## src/rtl/sd_spi_sequencer.sv

```systemverilog
// SD session controller: runs the card initializer, then reads NUM_BLOCKS
// consecutive blocks with the reader. It owns the SPI bus, handing CS/MOSI
// to whichever engine is active, and paces each read until the UART FIFO drains.
module sd_spi_sequencer #(
    parameter int                    NUM_BLOCKS  = 4,
    parameter int                    ADDR_WIDTH  = 32,
    parameter logic [ADDR_WIDTH-1:0] START_ADDR  = '0,
    parameter int                    ADDR_STEP   = 512,
    parameter int                    TIMEOUT     = 65535,
    parameter int                    MAX_RETRIES = 3
) (
    input  logic                  d_clock,
    input  logic                  reset_PB_down,
    input  logic                  start,
    input  logic                  card_ready,
    input  logic                  init_MOSI,
    input  logic                  init_CS,
    input  logic                  reader_MOSI,
    input  logic                  reader_CS,
    input  logic                  reader_busy,
    input  logic                  fifo_empty,
    output logic                  sub_reset,
    output logic                  init_start,
    output logic                  reader_start,
    output logic [ADDR_WIDTH-1:0] block_addr,
    output logic                  CS,
    output logic                  MOSI,
    output logic                  busy,
    output logic                  done,
    output logic                  error,
    output logic [3:0]            state
);

    typedef enum logic [3:0] {
        S_IDLE       = 4'd0,
        S_SUBRST     = 4'd1,
        S_INIT_START = 4'd2,
        S_INIT_WAIT  = 4'd3,
        S_READ_START = 4'd4,
        S_READ_ARM   = 4'd5,
        S_READ_WAIT  = 4'd6,
        S_DRAIN      = 4'd7,
        S_NEXT       = 4'd8,
        S_DONE       = 4'd9,
        S_ERROR      = 4'd15
    } state_t;

    localparam logic [ADDR_WIDTH-1:0] STEP_W      = ADDR_WIDTH'(ADDR_STEP);
    localparam logic [15:0]           TIMEOUT_W   = 16'(TIMEOUT);
    localparam logic [7:0]            LAST_BLK    = 8'(NUM_BLOCKS - 1);
    localparam logic [7:0]            MAX_RETRY_W = 8'(MAX_RETRIES);

    state_t      cur_state;
    logic [7:0]  blk_cnt;
    logic [7:0]  retry;
    logic [15:0] tcnt;
    logic [15:0] tcnt_inc;
    logic        timed_out;

    // The wait counter sticks at all-ones rather than wrapping back to zero.
    assign tcnt_inc  = (tcnt == 16'hFFFF) ? tcnt : tcnt + 16'd1;
    assign timed_out = (tcnt == TIMEOUT_W);
    assign state     = cur_state;

    // Session sequencing: init with bounded retry, then one read per block with drain throttling.
    always_ff @(posedge d_clock or posedge reset_PB_down) begin
        if (reset_PB_down) begin
            cur_state  <= S_IDLE;
            block_addr <= START_ADDR;
            blk_cnt    <= 8'd0;
            retry      <= 8'd0;
            tcnt       <= 16'd0;
        end else begin
            case (cur_state)
                S_IDLE: begin
                    if (start) begin
                        retry      <= 8'd0;
                        blk_cnt    <= 8'd0;
                        block_addr <= START_ADDR;
                        cur_state  <= S_SUBRST;
                    end
                end
                S_SUBRST: cur_state <= S_INIT_START;
                S_INIT_START: begin
                    tcnt      <= 16'd0;
                    cur_state <= S_INIT_WAIT;
                end
                S_INIT_WAIT: begin
                    if (card_ready) begin
                        cur_state <= S_READ_START;
                    end else if (timed_out) begin
                        if (retry < MAX_RETRY_W) begin
                            retry     <= retry + 8'd1;
                            cur_state <= S_SUBRST;
                        end else begin
                            cur_state <= S_ERROR;
                        end
                    end else begin
                        tcnt <= tcnt_inc;
                    end
                end
                S_READ_START: begin
                    tcnt      <= 16'd0;
                    cur_state <= S_READ_ARM;
                end
                S_READ_ARM: begin
                    if (reader_busy) begin
                        tcnt      <= 16'd0;
                        cur_state <= S_READ_WAIT;
                    end else if (timed_out) begin
                        cur_state <= S_ERROR;
                    end else begin
                        tcnt <= tcnt_inc;
                    end
                end
                S_READ_WAIT: begin
                    if (!reader_busy) begin
                        cur_state <= S_DRAIN;
                    end else if (timed_out) begin
                        cur_state <= S_ERROR;
                    end else begin
                        tcnt <= tcnt_inc;
                    end
                end
                S_DRAIN: begin
                    if (fifo_empty) begin
                        cur_state <= S_NEXT;
                    end
                end
                S_NEXT: begin
                    if (blk_cnt == LAST_BLK) begin
                        cur_state <= S_DONE;
                    end else begin
                        block_addr <= block_addr + STEP_W;
                        blk_cnt    <= blk_cnt + 8'd1;
                        cur_state  <= S_READ_START;
                    end
                end
                S_DONE, S_ERROR: begin
                    if (start) begin
                        cur_state <= S_IDLE;
                    end
                end
                default: cur_state <= S_IDLE;
            endcase
        end
    end

    // Moore decode of control outputs and the bus mux; only one engine ever reaches the card.
    always_comb begin
        sub_reset    = 1'b0;
        init_start   = 1'b0;
        reader_start = 1'b0;
        busy         = 1'b1;
        done         = 1'b0;
        error        = 1'b0;
        CS           = 1'b1;
        MOSI         = 1'b1;
        case (cur_state)
            S_IDLE: begin
                sub_reset = 1'b1;
                busy      = 1'b0;
            end
            S_SUBRST: sub_reset = 1'b1;
            S_INIT_START: begin
                init_start = 1'b1;
                CS         = init_CS;
                MOSI       = init_MOSI;
            end
            S_INIT_WAIT: begin
                CS   = init_CS;
                MOSI = init_MOSI;
            end
            S_READ_START: begin
                reader_start = 1'b1;
                CS           = reader_CS;
                MOSI         = reader_MOSI;
            end
            S_READ_ARM, S_READ_WAIT: begin
                CS   = reader_CS;
                MOSI = reader_MOSI;
            end
            S_DONE: begin
                sub_reset = 1'b1;
                busy      = 1'b0;
                done      = 1'b1;
            end
            S_ERROR: begin
                sub_reset = 1'b1;
                busy      = 1'b0;
                error     = 1'b1;
            end
            default: ;
        endcase
    end

endmodule

```

## config.mk

```make
export PLATFORM = asap7
export DESIGN_NAME = sd_spi_sequencer
export DESIGN_NICKNAME = d
export VERILOG_FILES = /design/src/rtl/sd_spi_sequencer.sv
export SDC_FILE = /design/constraint.sdc
export NUM_CORES = 1
export LEC_CHECK = 0
export BUFFER_PORTS_ARGS = -buffer_cell BUFx2_ASAP7_75t_R
export CAP_MARGIN = 40
export CORE_ASPECT_RATIO = 1.25
export CORE_MARGIN = 2
export CORE_UTILIZATION = 63
export CORNER = TC
export DETAILED_ROUTE_END_ITERATION = 10
export PLACE_DENSITY = 0.95
export SLEW_MARGIN = 30
export SYNTH_ARGS = -nofsm -noshare
export SYNTH_HDL_FRONTEND = slang
export SYNTH_SLANG_ARGS = --single-unit
```

## constraint.sdc

```tcl
# times in ps, capacitances in fF
create_clock -name d_clock -period 1060 [get_ports d_clock]
set_input_delay 212 -clock d_clock [delete_from_list [all_inputs] [get_ports d_clock]]
set_output_delay 212 -clock d_clock [all_outputs]
set_load 1 [all_outputs]
```

==> results.env, run 1 <==
TIMING_MAX_TRANSITION_VIOLATIONS_FINAL=0
GR-USAGE-M2=0.151
TIMING.CRITICAL_PATH.ARRIVAL_PS=336
SYNTH_CELLS=403
CTS-BUFFERS-INSERTED=9
SYNTHESIS.AREA_PER_INSTANCE_UM2=0.136
GLOBAL_ROUTE_M4_UTILIZATION=0.0272
SETUP_VIOLS_FINAL=0
DETAILEDROUTE.FIRSTITERATIONVIOLATIONS=166
INSERTION_DELAY_PS=63
WORST_IR_DROP_VDD_V=0.00159
CRITICAL_PATH.STARTPOINT='state[1]'
PART_OF_THE_POWER_IN_THE_CLOCK_NETWORK=0.158
LAYOUT_WORST_PATH_CYCLE_SHARE=0.517
HTREE_LEVELS=3
ROUTE.ANTENNA.REMAINING_NETS=0
NETSWITCHINGFRACTION=0.453
OUTCOME='finished clean'
LAYOUT_MIN_CYCLE_TIME_PS=548
TIMING.CRITICAL_PATH.REQUIRED_PS=848
WORSTHOLDSTART='tcnt[15]'
SYNTH_AREA_LEADERS='DFFASRHQNx1_ASAP7_75t_R 41%, AND3x1_ASAP7_75t_R 4.8%, AO21x1_ASAP7_75t_R 4.5%'
CHIPWIDTH_UM=12.3
LAYOUT.CELL_AREA.NON_FILLER_UM2=62.4
DETAIL_ROUTE.DRC_VIOLATIONS=0
CRITICAL_PATH.REG2REG.ENDPOINT='block_addr[21]'
CLOCK_ROOT_BUFFER='BUFx2_ASAP7_75t_R'
SYN_TO_FINAL_GROWTH_PCT=13.9
LAYOUT.NETS=504
PLACE.GP.CONGESTION=0.580
CRITICAL-PATH-SLOWEST-CELL='DFFASRHQNx1_ASAP7_75t_R'
POST_ROUTE_CELLS_DRIVE_ABOVE_1_SHARE=0.248
QUANTITY_OF_I_O_BUFFERS_INSERTED_ON_PORTS=44
VIA_COUNT_OF_THE_FIRST_GLOBAL_ROUTING_PASS=3785
FMAX_GHz=1.82
POWER_DENSITY_nW_PER_UM2=4510
VIAS_PER_CELL=7.11
DR_WL_M3_UM=626
SYNTH.LIB_CELLS_USED.DISTINCT=37
MOSTFREQUENTLAYOUTCELLS='59 x DFFASRHQNx1_ASAP7_75t_R, 59 x TIEHIx1_ASAP7_75t_R, 54 x BUFx2_ASAP7_75t_R'
GR_OVFL_TOTAL=0
SYNTH-SEQ-CELLS=59
NETLIST_AREA_UM2=54.8
YOSYSSEQAREASHARE=0.408
ROWS=38
SETUP_REPAIR_AFTER_GLOBAL_ROUTING_MISSED_ITS_MARGIN='false'
CRITICAL_PATH.MAX_FANOUT=15
DRTPASS1ITERATIONS=4
GRT_FIRST_PASS_WIRELENGTH_MM=1.80
DESIGN.DIE.AREA_UM2=178
WORST_HOLD_PATH.NUM_CELLS=1
PATH_CLK_SLEW_PS=31
TOTALNEGATIVESETUPSLACK_PS=0
MAX_SLEW.WORST_PIN.SLEW_PS=163
CTS_POST_SETUP_BUFFERS_INSERTED=0
CTSLONGESTPATHBUFFERS=2
GRT-BUSIEST-LAYER='M3'
M4WIRELENGTH_UM=118
SYNTH_LARGEST_TYPE_AREA_FRACTION=0.408
CORE_REGION_AREA_UM2=84.8
M2_LENGTH_UM=350
START_KIND='register'
NETLIST.TOP_CELL.BY_AREA='DFFASRHQNx1_ASAP7_75t_R'
MIN_PATH_TYPE='register to register'
POST_DRT_WL_PER_CELL_UM=1.96
POWER.INTERNAL_W=0.000154
CRIT_PATH_END_KIND='primary output'
SETUP.REG_TO_REG.WORST_SLACK_PS=593
VIAS=4090
DESIGN.PORTCOUNT=54
TIMING.CRITICAL_PATH.CELLS='INVx1 > NAND2x1 > OAI22x1 > NAND2x1 > BUFx2'
RR_STARTPOINT='state[3]'
SYNTH-WARNING-COUNT=1
POWER.SEQUENTIAL.FRACTION=0.344
TRITONCTS_CLOCK_TREE='built'
CTS.SINK_COUNT=59
NUMBER_OF_HOLD_SLACK_VIOLATIONS_IN_THE_FINAL_TIMING_REPORT=0
GLOBAL_ROUTE.USAGE.M3=0.172
SKEW_PS=5.35
PLACED_AREA_UM2=60.6
HOLDBUFCOUNTCTS=0
MAX-SLEW-MARGIN-REL=0.491
CTS-RESIZED-GATES=0
STATIC-LEAKAGE-POWER_nW=42.7
DIEHEIGHT_UM=14.4
GRT.TOTAL_USAGE=0.0765
R2R.WORST_PATH.CELLS=6
MAX_CAP_VIOL_COUNT=0
SWITCHINGPOWER_W=0.000128
INITIAL_UTILIZATION=0.646
COMB_POWER_SHARE=0.497
PIN_COUNT_OF_THE_BIGGEST_NET_ENTERING_GLOBAL_ROUTING=60
CELL_WITH_THE_MOST_INSTANCES_ON_THE_WORST_PATH='NAND2x1_ASAP7_75t_R'
ANTENNA-DIODE-COUNT=0
DP.FINAL_HPWL_UM=847
POSTROUTEWIRELENGTH_MM=1.13
HOLD_PATH_END='tcnt[15]'
CRITICALPATHCATEGORY='register to primary output'
SLOWEST_DELAY_PS=111
Yosys cell counts (all sizes together):
cell        n
INV        43
OR4        21
AOI211      4
AND4        9
TIELO       1
OA211       8
AO221       1
OAI22       2
AO32        3
AOI21       7
BUF        32
AO21       29
OR2        10
AO31        3
OA22        1
XOR2        6
TIEHI       1
OR5         5
OA31        2
AND5        6
AND2       16
NOR2       20
OA21       11
AOI22       1
NAND2      22
OR3        26
AO211       1
DFFASRHQN  59
NAND3       2
AND3       31
NOR3        4
OAI21      16
worst max path at each step:
stage          cells past startpoint              to  slack (ps)
2_1_floorplan                      2              CS         613
3_3_place_gp                       7  block_addr[12]         569
3_5_place_dp                       7  block_addr[12]         565
4_1_cts                            5            MOSI         509
5_1_grt                            5            MOSI         491
6_report                           5            MOSI         512
critical path: cells and delay by family (launching register included):
| family | cells | cell delay (ps) |
|---|---|---|
| compound gates | 1 | 21 |
| buf+inv | 2 | 86 |
| flops | 1 | 111 |
| simple gates | 2 | 54 |
routing by layer:
metal / up-vias / share of wire
M7: - / 0
M6: 0 / 0
M5: 0 / 0.026
M4: 42 / 0.10
M3: 295 / 0.56
M2: 2229 / 0.31
M1: 1524 / -
metrics by stage:
stage / cells / worst slack, ps / utilization / hold slack [ps] / power, W
finish: 575 / 512 / 0.736 / 56.4 / 0.000282
detailed placement: 558 / 565 / 0.715 / 57.9 / 0.000238
global placement: 558 / 569 / 0.715 / 56.9 / 0.000235
global route: 575 / 491 / 0.736 / 57.9 / 0.000292
floorplan: 469 / 613 / - / 54.8 / 0.000221
CTS: 574 / 509 / 0.732 / 56.5 / 0.000281
registers in the layout, indices dropped and copies added, names as in the netlist:
name and count:
state 4, block_addr 23, blk_cnt 8, tcnt 16
retry 8
power by group through the flow:
stage          logic, W  clock network (W)  registers [W]
3_3_place_gp   0.000137                  0      0.0000976
3_5_place_dp   0.000139                  0      0.0000986
5_1_grt        0.000147          0.0000467      0.0000986
2_1_floorplan  0.000135                  0      0.0000856
4_1_cts        0.000140          0.0000445      0.0000969
6_report       0.000140          0.0000446      0.0000970
area by class of cell:
class / instances / area (um^2)
clock buffers: 13 / 1.25
tie cells: 68 / 2.97
repair buffers: 46 / 3.62
inverters: 43 / 1.90
multi-input cells: 267 / 27.8
flip-flops and latches: 59 / 22.4
clock inverters: 3 / 0.248
well taps: 76 / 2.22
fillers: 408 / 22.4
cells by family after synthesis:
logic type	count (synthesis)	share of synthesized area
buf+inv	75	0.0822
xor+xnor	6	0.0176
other cells	2	0.00160
flops	59	0.408
compound gates	89	0.191
simple gates	172	0.300
Power figures use the tool's default switching activity.
==> run 2: changes to the inputs <==
ABC_AREA = 1   (was not set)
CORE_UTILIZATION = 54   (was 63)
PLACE_DENSITY = 0.87   (was 0.95)
clock period = 498 ps   (was 1060 ps; I/O delays follow)
==> run 2 against run 1 <==
  * Hold slack worse by 17 ps
  * Design area up 11%
  * Wire length increased by 1.5%
  * Highest routed layer is now M7
  * Register-to-register slack got worse by 480 ps
  * Largest cell class unchanged
  * Flip-flop and latch count is the same
  * Worst setup slack lost 440 ps
  * Core utilization is 8.1 points lower
  * Sequential power grew 26%
  * Critical endpoint unchanged
  * Sequential share of layout area is 3.4 points lower
==> results.env, run 2 <==
OUTCOME='finished clean'
NUMBER_OF_HOLD_SLACK_VIOLATIONS_IN_THE_FINAL_TIMING_REPORT=0
PLACE.GP.CONGESTION=0.609
REGMOSTFLOPS='block_addr'
STATIC-LEAKAGE-POWER_nW=50.1
CRITICALPATHCATEGORY='register to primary output'
INITIAL_UTILIZATION=0.565
SYNTH_AREA_LEADERS='DFFASRHQNx1_ASAP7_75t_R 38%, NAND2x1_ASAP7_75t_R 7.5%, OAI21x1_ASAP7_75t_R 6.7%'
CRITICAL_PATH.STARTPOINT='state[3]'
DESIGN.DIE.AREA_UM2=211
VIAS=4168
CTSLONGESTPATHBUFFERS=2
NETLIST_AREA_UM2=59.5
FILLER_CELL_COUNT=564
SKEW_PS=3.59
TIMING.CRITICAL_PATH.ARRIVAL_PS=331
CORE_REGION_AREA_UM2=105
GLOBAL_ROUTE_M4_UTILIZATION=0.0300
SETUP_VIOLS_FINAL=0
ANTENNA-DIODE-COUNT=0
WORST_IR_DROP_VDD_V=0.00246
MAX_CAP_VIOL_COUNT=0
TOTALPOWERFINAL_W=0.000503
CRITICAL_PATH.REG2REG.ENDPOINT='block_addr[18]'
MOSTFREQUENTLAYOUTCELLS='73 x INVx1_ASAP7_75t_R, 59 x DFFASRHQNx1_ASAP7_75t_R, 59 x TIEHIx1_ASAP7_75t_R'
TIMING_MAX_TRANSITION_VIOLATIONS_FINAL=0
CRITICAL_PATH.MAX_FANOUT=10
DP.FINAL_HPWL_UM=902
TRITONCTS_CLOCK_TREE='built'
LAYOUT_COMMONEST_CELL='INVx1_ASAP7_75t_R'
YOSYSSEQAREASHARE=0.376
MAX_FFS_PER_REGISTER=23
TIMING.CRITICAL_PATH.REQUIRED_PS=398
MAX_SLEW.WORST_PIN.SLEW_PS=105
SETUP.REG_TO_REG.WORST_SLACK_PS=115
HTREE_LEVELS=3
SYNTHESIS.AREA_PER_INSTANCE_UM2=0.130
DRTPASS1ITERATIONS=4
CTS_POST_SETUP_BUFFERS_INSERTED=0
CTS.SINK_COUNT=59
SYN_TO_FINAL_GROWTH_PCT=16.0
VIAS_PER_CELL=6.41
PATH_CLK_SLEW_PS=21
SYNTH-SEQ-CELLS=59
HOLDBUFCOUNTCTS=0
SETUP_REPAIR_AFTER_GLOBAL_ROUTING_MISSED_ITS_MARGIN='false'
SYNTH_LARGEST_TYPE_AREA_FRACTION=0.376
CTS-RESIZED-GATES=0
GRT_FIRST_PASS_WIRELENGTH_MM=1.87
MULTI_INPUT_GATE_AREA_UM2=31.4
LAYOUT_MIN_CYCLE_TIME_PS=431
SYNTH.CELLS.MOST_FREQUENT='74 x INVx1_ASAP7_75t_R, 59 x DFFASRHQNx1_ASAP7_75t_R, 51 x NAND2x1_ASAP7_75t_R'
DETAIL_ROUTE.DRC_VIOLATIONS=0
REG_TOP3='block_addr: 23 flops, tcnt: 16 flops'
RR_STARTPOINT='state[1]'
R2R.WORST_PATH.CELLS=8
ASYNC_SR_FLOP_FRACTION=1.00
PIN_COUNT_OF_THE_BIGGEST_NET_ENTERING_GLOBAL_ROUTING=60
LAYOUT_WORST_PATH_CYCLE_SHARE=0.865
GR_OVFL_TOTAL=0
MIN_PATH_TYPE='input port to async pin'
VIA_COUNT_OF_THE_FIRST_GLOBAL_ROUTING_PASS=4010
CTS-BUFFERS-INSERTED=9
GR-USAGE-M2=0.135
POWER_DENSITY_nW_PER_UM2=7290
START_KIND='register'
CRITICAL_PATH.ENDPOINT='MOSI'
ROWS=42
QUANTITY_OF_I_O_BUFFERS_INSERTED_ON_PORTS=44
DESIGN.PORTCOUNT=54
LAYOUT.NETS=571
SYNTH.LIB_CELLS_USED.DISTINCT=39
CRIT_PATH_END_KIND='primary output'
FINAL-SEQ-AREA_UM2=22.4
GRT-BUSIEST-LAYER='M3'
SYNTH-WARNING-COUNT=1
ROUTE.ANTENNA.REMAINING_NETS=0
POST_DRT_WL_PER_CELL_UM=1.76
SYNTH_CELLS=456
DETAILEDROUTE.FIRSTITERATIONVIOLATIONS=89
POSTROUTEWIRELENGTH_MM=1.14
INSERTION_DELAY_PS=62
MAX-SLEW-MARGIN-REL=0.671
SYNTH_TOP_FLOP_CELL='DFFASRHQNx1_ASAP7_75t_R'
DIEHEIGHT_UM=15.7
CHIPWIDTH_UM=13.4
GRT.TOTAL_USAGE=0.0677
SYNTH.MOST_COMMON_CELL='INVx1_ASAP7_75t_R'
GLOBAL_ROUTE.USAGE.M3=0.144
NETLIST.TOP_CELL.BY_AREA='DFFASRHQNx1_ASAP7_75t_R'
POST_ROUTE_CELLS_DRIVE_ABOVE_1_SHARE=0.210
CLOCK_ROOT_BUFFER='BUFx4_ASAP7_75t_R'
TOTALNEGATIVESETUPSLACK_PS=0
FMAX_GHz=2.32
run 2: routing by layer:
metal	wire length, um	share of wire
M7	2	0.0018
M6	0	0
M5	26	0.023
M4	145	0.13
M3	595	0.52
M2	371	0.32
run 2: how the worst min path moves through the flow:
stage,to,slack [ps],cells after the start
after floorplan,retry[4],52,1
after global placement,retry[7],54,1
after detailed placement,retry[6],56,1
after CTS,retry[6],55,1
after global routing,retry[6],36,2
final,retry[6],39,2
run 2: logic make-up after synthesis:
logic type | count (synthesis) | share of synthesized area
compound gates | 96 | 0.183
other cells | 2 | 0.00147
flops | 59 | 0.376
xor+xnor | 9 | 0.0243
simple gates | 189 | 0.320
buf+inv | 101 | 0.0953
run 2: report_power, final:
part / internal, W / total, W / leakage [nW] / switching (W)
clock: 0.0000707 / 0.000123 / 2.58 / 0.0000525
sequential: 0.000101 / 0.000122 / 8.44 / 0.0000209
combinational: 0.0000884 / 0.000257 / 39.1 / 0.000169
total: 0.000261 / 0.000503 / 50.1 / 0.000242
run 2: through the flow:
| step | instance area [um^2] | util | hold WS [ps] | std cells | worst slack, ps |
|---|---|---|---|---|---|
| 2_1_floorplan | 62.4 | - | 52.3 | 522 | 191 |
| 3_3_place_gp | 66.3 | 0.630 | 54.3 | 632 | 129 |
| 3_5_place_dp | 66.3 | 0.630 | 56.0 | 632 | 121 |
| 4_1_cts | 68.4 | 0.649 | 55.5 | 648 | 68.8 |
| 5_1_grt | 69.0 | 0.655 | 36.3 | 650 | 55.7 |
| 6_report | 69.0 | 0.655 | 38.9 | 650 | 67.1 |
run 2: final cells by class:
type / instances / share of cell area
clock inverter: 2 / 0.00232
inverter: 82 / 0.0564
tap: 84 / 0.0355
timing repair buffer: 47 / 0.0571
clock buffer: 14 / 0.0268
sequential: 59 / 0.324
multi-input combinational: 294 / 0.455
tie: 68 / 0.0431
run 2: critical path, cell delays in order, from the launching register on:
cell,delay [ps]
DFFASRHQNx1_ASAP7_75t_R,100
INVx8_ASAP7_75t_R,21
NOR2x2_ASAP7_75t_R,29
NAND2x2_ASAP7_75t_R,18
NAND2x2_ASAP7_75t_R,19
INVx1_ASAP7_75t_R,14
AO21x1_ASAP7_75t_R,23
AO21x1_ASAP7_75t_R,22
BUFx2_ASAP7_75t_R,20
==> run 3: changes to the inputs <==
--- a/config.mk
+++ b/config.mk
@@ -15,2 +15,3 @@
 export DETAILED_ROUTE_END_ITERATION = 10
+export GPL_TIMING_DRIVEN = 1
 export PLACE_DENSITY = 0.87
==> constraint.sdc (replaced) <==
# times in ps, capacitances in fF
create_clock -name d_clock -period 498 [get_ports d_clock]
set_input_delay 74.7 -clock d_clock [delete_from_list [all_inputs] [get_ports d_clock]]
set_output_delay 74.7 -clock d_clock [all_outputs]
set_load 1 [all_outputs]
==> run 3 against run 2 <==
  * Clock skew increased by 0.47 ps
  * Clock-buffer cell count fell by 3
  * Clock power is 21% lower
  * Combinational power is essentially flat
  * Global-route usage is 0.23 points lower
  * Wire length down 2.3%
  * Critical path depth stayed put
  * Total power decreased by 5.5%
  * Largest cell class unchanged
==> results.env, run 3 (synthesis results as in run 2) <==
MAX_SLEW.WORST_PIN.SLEW_PS=106
LAYOUT_WORST_PATH_CYCLE_SHARE=0.811
ROWS=42
GRT_FIRST_PASS_WIRELENGTH_MM=1.82
TIMING.CRITICAL_PATH.ARRIVAL_PS=329
REGMOSTFLOPS='block_addr'
PLACE.GP.CONGESTION=0.609
CRITICAL_PATH.MAX_FANOUT=10
NUMBER_OF_HOLD_SLACK_VIOLATIONS_IN_THE_FINAL_TIMING_REPORT=0
DP.FINAL_HPWL_UM=871
PIN_COUNT_OF_THE_BIGGEST_NET_ENTERING_GLOBAL_ROUTING=60
QUANTITY_OF_I_O_BUFFERS_INSERTED_ON_PORTS=44
TRITONCTS_CLOCK_TREE='built'
CTS.SINK_COUNT=59
LAYOUT.CORE_UTILIZATION=0.650
DIEHEIGHT_UM=15.7
MOSTFREQUENTLAYOUTCELLS='73 x INVx1_ASAP7_75t_R, 59 x DFFASRHQNx1_ASAP7_75t_R, 59 x TIEHIx1_ASAP7_75t_R'
MIN_PATH_TYPE='input port to async pin'
VIAS_PER_CELL=6.41
TIMING_MAX_TRANSITION_VIOLATIONS_FINAL=0
CRITICAL-PATH-SLOWEST-CELL='DFFASRHQNx1_ASAP7_75t_R'
FMAX_GHz=2.48
TOTALPOWERFINAL_W=0.000475
CTS_POST_SETUP_BUFFERS_INSERTED=0
LAYOUT.CELL_AREA.NON_FILLER_UM2=68.5
LAYOUT.NETS=571
R2R.WORST_PATH.CELLS=8
VIA_COUNT_OF_THE_FIRST_GLOBAL_ROUTING_PASS=3811
INITIAL_UTILIZATION=0.565
SETUP_REPAIR_AFTER_GLOBAL_ROUTING_MISSED_ITS_MARGIN='false'
PART_OF_THE_POWER_IN_THE_CLOCK_NETWORK=0.205
DETAIL_ROUTE.DRC_VIOLATIONS=0
ANTENNA-DIODE-COUNT=0
SKEW_PS=4.05
CHIPWIDTH_UM=13.4
DESIGN.DIE.AREA_UM2=211
POWER.INTERNAL_W=0.000234
CRITICALPATHCATEGORY='register to primary output'
GR_OVFL_TOTAL=0
MAX_FFS_PER_REGISTER=23
NETSWITCHINGFRACTION=0.507
CRIT_PATH_END_KIND='primary output'
DETAILEDROUTE.FIRSTITERATIONVIOLATIONS=143
PATH_CLK_SLEW_PS=21
MAX-SLEW-MARGIN-REL=0.668
GRT.TOTAL_USAGE=0.0654
MAX_CAP_VIOL_COUNT=0
POST_PLACE_SETUP_SLACK_PS=121
CLOCK_ROOT_BUFFER='BUFx4_ASAP7_75t_R'
CTS-RESIZED-GATES=0
POWER_DENSITY_nW_PER_UM2=6940
POSTROUTEWIRELENGTH_MM=1.12
COMB_POWER_SHARE=0.538
HTREE_LEVELS=3
TIMING.CRITICAL_PATH.REQUIRED_PS=423
TOTALNEGATIVESETUPSLACK_PS=0
CTSLONGESTPATHBUFFERS=2
PATH_DELAY_FAMILY='flip-flops'
REG_TOP3='block_addr: 23 flops, tcnt: 16 flops'
LAYOUT_MIN_CYCLE_TIME_PS=404
CORE_REGION_AREA_UM2=105
OUTCOME='finished clean'
HOLDBUFCOUNTCTS=0
START_KIND='register'
CTS-BUFFERS-INSERTED=9
POST_DRT_WL_PER_CELL_UM=1.72
PLACED_AREA_UM2=66.3
POWER.SEQUENTIAL.FRACTION=0.257
DESIGN.PORTCOUNT=54
ROUTE.ANTENNA.REMAINING_NETS=0
SETUP_VIOLS_FINAL=0
FINAL_CRITICAL_PATH_SETUP_SLACK_PS=94.1
DRTPASS1ITERATIONS=3
VIAS=4160
SWITCHINGPOWER_W=0.000241
FILLER_CELL_COUNT=538
INSERTION_DELAY_PS=62
STATIC-LEAKAGE-POWER_nW=49.3
SETUP.REG_TO_REG.WORST_SLACK_PS=116
SLOWEST_DELAY_PS=100
TIMING.CRITICAL_PATH.CELLS='INVx8 > NOR2x2 > NAND2x2 > NAND2x2 > INVx1 > AO21x1 > AO21x1 > BUFx2'
PATH_BUF_INV=3
SYN_TO_FINAL_GROWTH_PCT=15.1
WORST_IR_DROP_VDD_V=0.00282
POST_ROUTE_CELLS_DRIVE_ABOVE_1_SHARE=0.209
LAYOUT_COMMONEST_CELL='INVx1_ASAP7_75t_R'
WORSTSETUPPATHDEPTH=8
run 3: cell count changes in the layout (fill, tap and decap cells not counted):
cell                delta
BUFx8_ASAP7_75t_R      -2
INVx3_ASAP7_75t_R      +1
INVx4_ASAP7_75t_R      +1
BUFx2_ASAP7_75t_R      +1
BUFx10_ASAP7_75t_R     -2
run 3: area by class of cell:
cell class              instances  area [um^2]  area share
flip-flops and latches         59         22.4       0.327
clock inverters                 4        0.321     0.00468
well taps                      84         2.45      0.0358
multi-input cells             294         31.4       0.458
inverters                      82         3.89      0.0569
tie cells                      68         2.97      0.0434
repair buffers                 47         3.94      0.0575
clock buffers                  11         1.17      0.0170
run 3: worst paths after layout:
kind,startpoint,end
setup / recovery,state[3],MOSI
hold / removal,reset_PB_down,retry[0]
setup reg to reg,state[1],block_addr[18]
hold reg to reg,retry[7],retry[7]
max in group asynchronous,reset_PB_down,tcnt[3]
min in group d_clock,retry[7],retry[7]
run 3: routing by layer:
layer,vias up,wire length (um),share of wire,track usage
M7,-,0,0,0
M6,0,0,0,0
M5,0,28,0.025,0.0184
M4,43,131,0.12,0.0264
M3,265,570,0.51,0.133
M2,2261,386,0.35,0.140
M1,1591,-,-,-
run 3: stage by stage:
stage	hold slack [ps]	std cells
after floorplan	52.3	522
after global placement	54.2	632
after detailed placement	55.5	632
after CTS	50.2	647
after global routing	9.31	649
final	12.9	649
run 3: power by group through the flow:
stage / Clock [W] / Sequential (W) / Combinational (W)
global placement: 0 / 0.000124 / 0.000251
CTS: 0.0000984 / 0.000122 / 0.000255
global route: 0.000104 / 0.000123 / 0.000269
floorplan: 0 / 0.000115 / 0.000234
finish: 0.0000976 / 0.000122 / 0.000255
detailed placement: 0 / 0.000125 / 0.000253
run 3: worst register-to-register path, stage delays in order, from the launching register on:
cell and delay (ps):
DFFASRHQNx1_ASAP7_75t_R 93, NAND2x2_ASAP7_75t_R 23, NOR2x1_ASAP7_75t_R 24, AND2x2_ASAP7_75t_R 51, INVx2_ASAP7_75t_R 27, OAI21x1_ASAP7_75t_R 29, BUFx3_ASAP7_75t_R 57, OR3x1_ASAP7_75t_R 33
AND3x1_ASAP7_75t_R 26
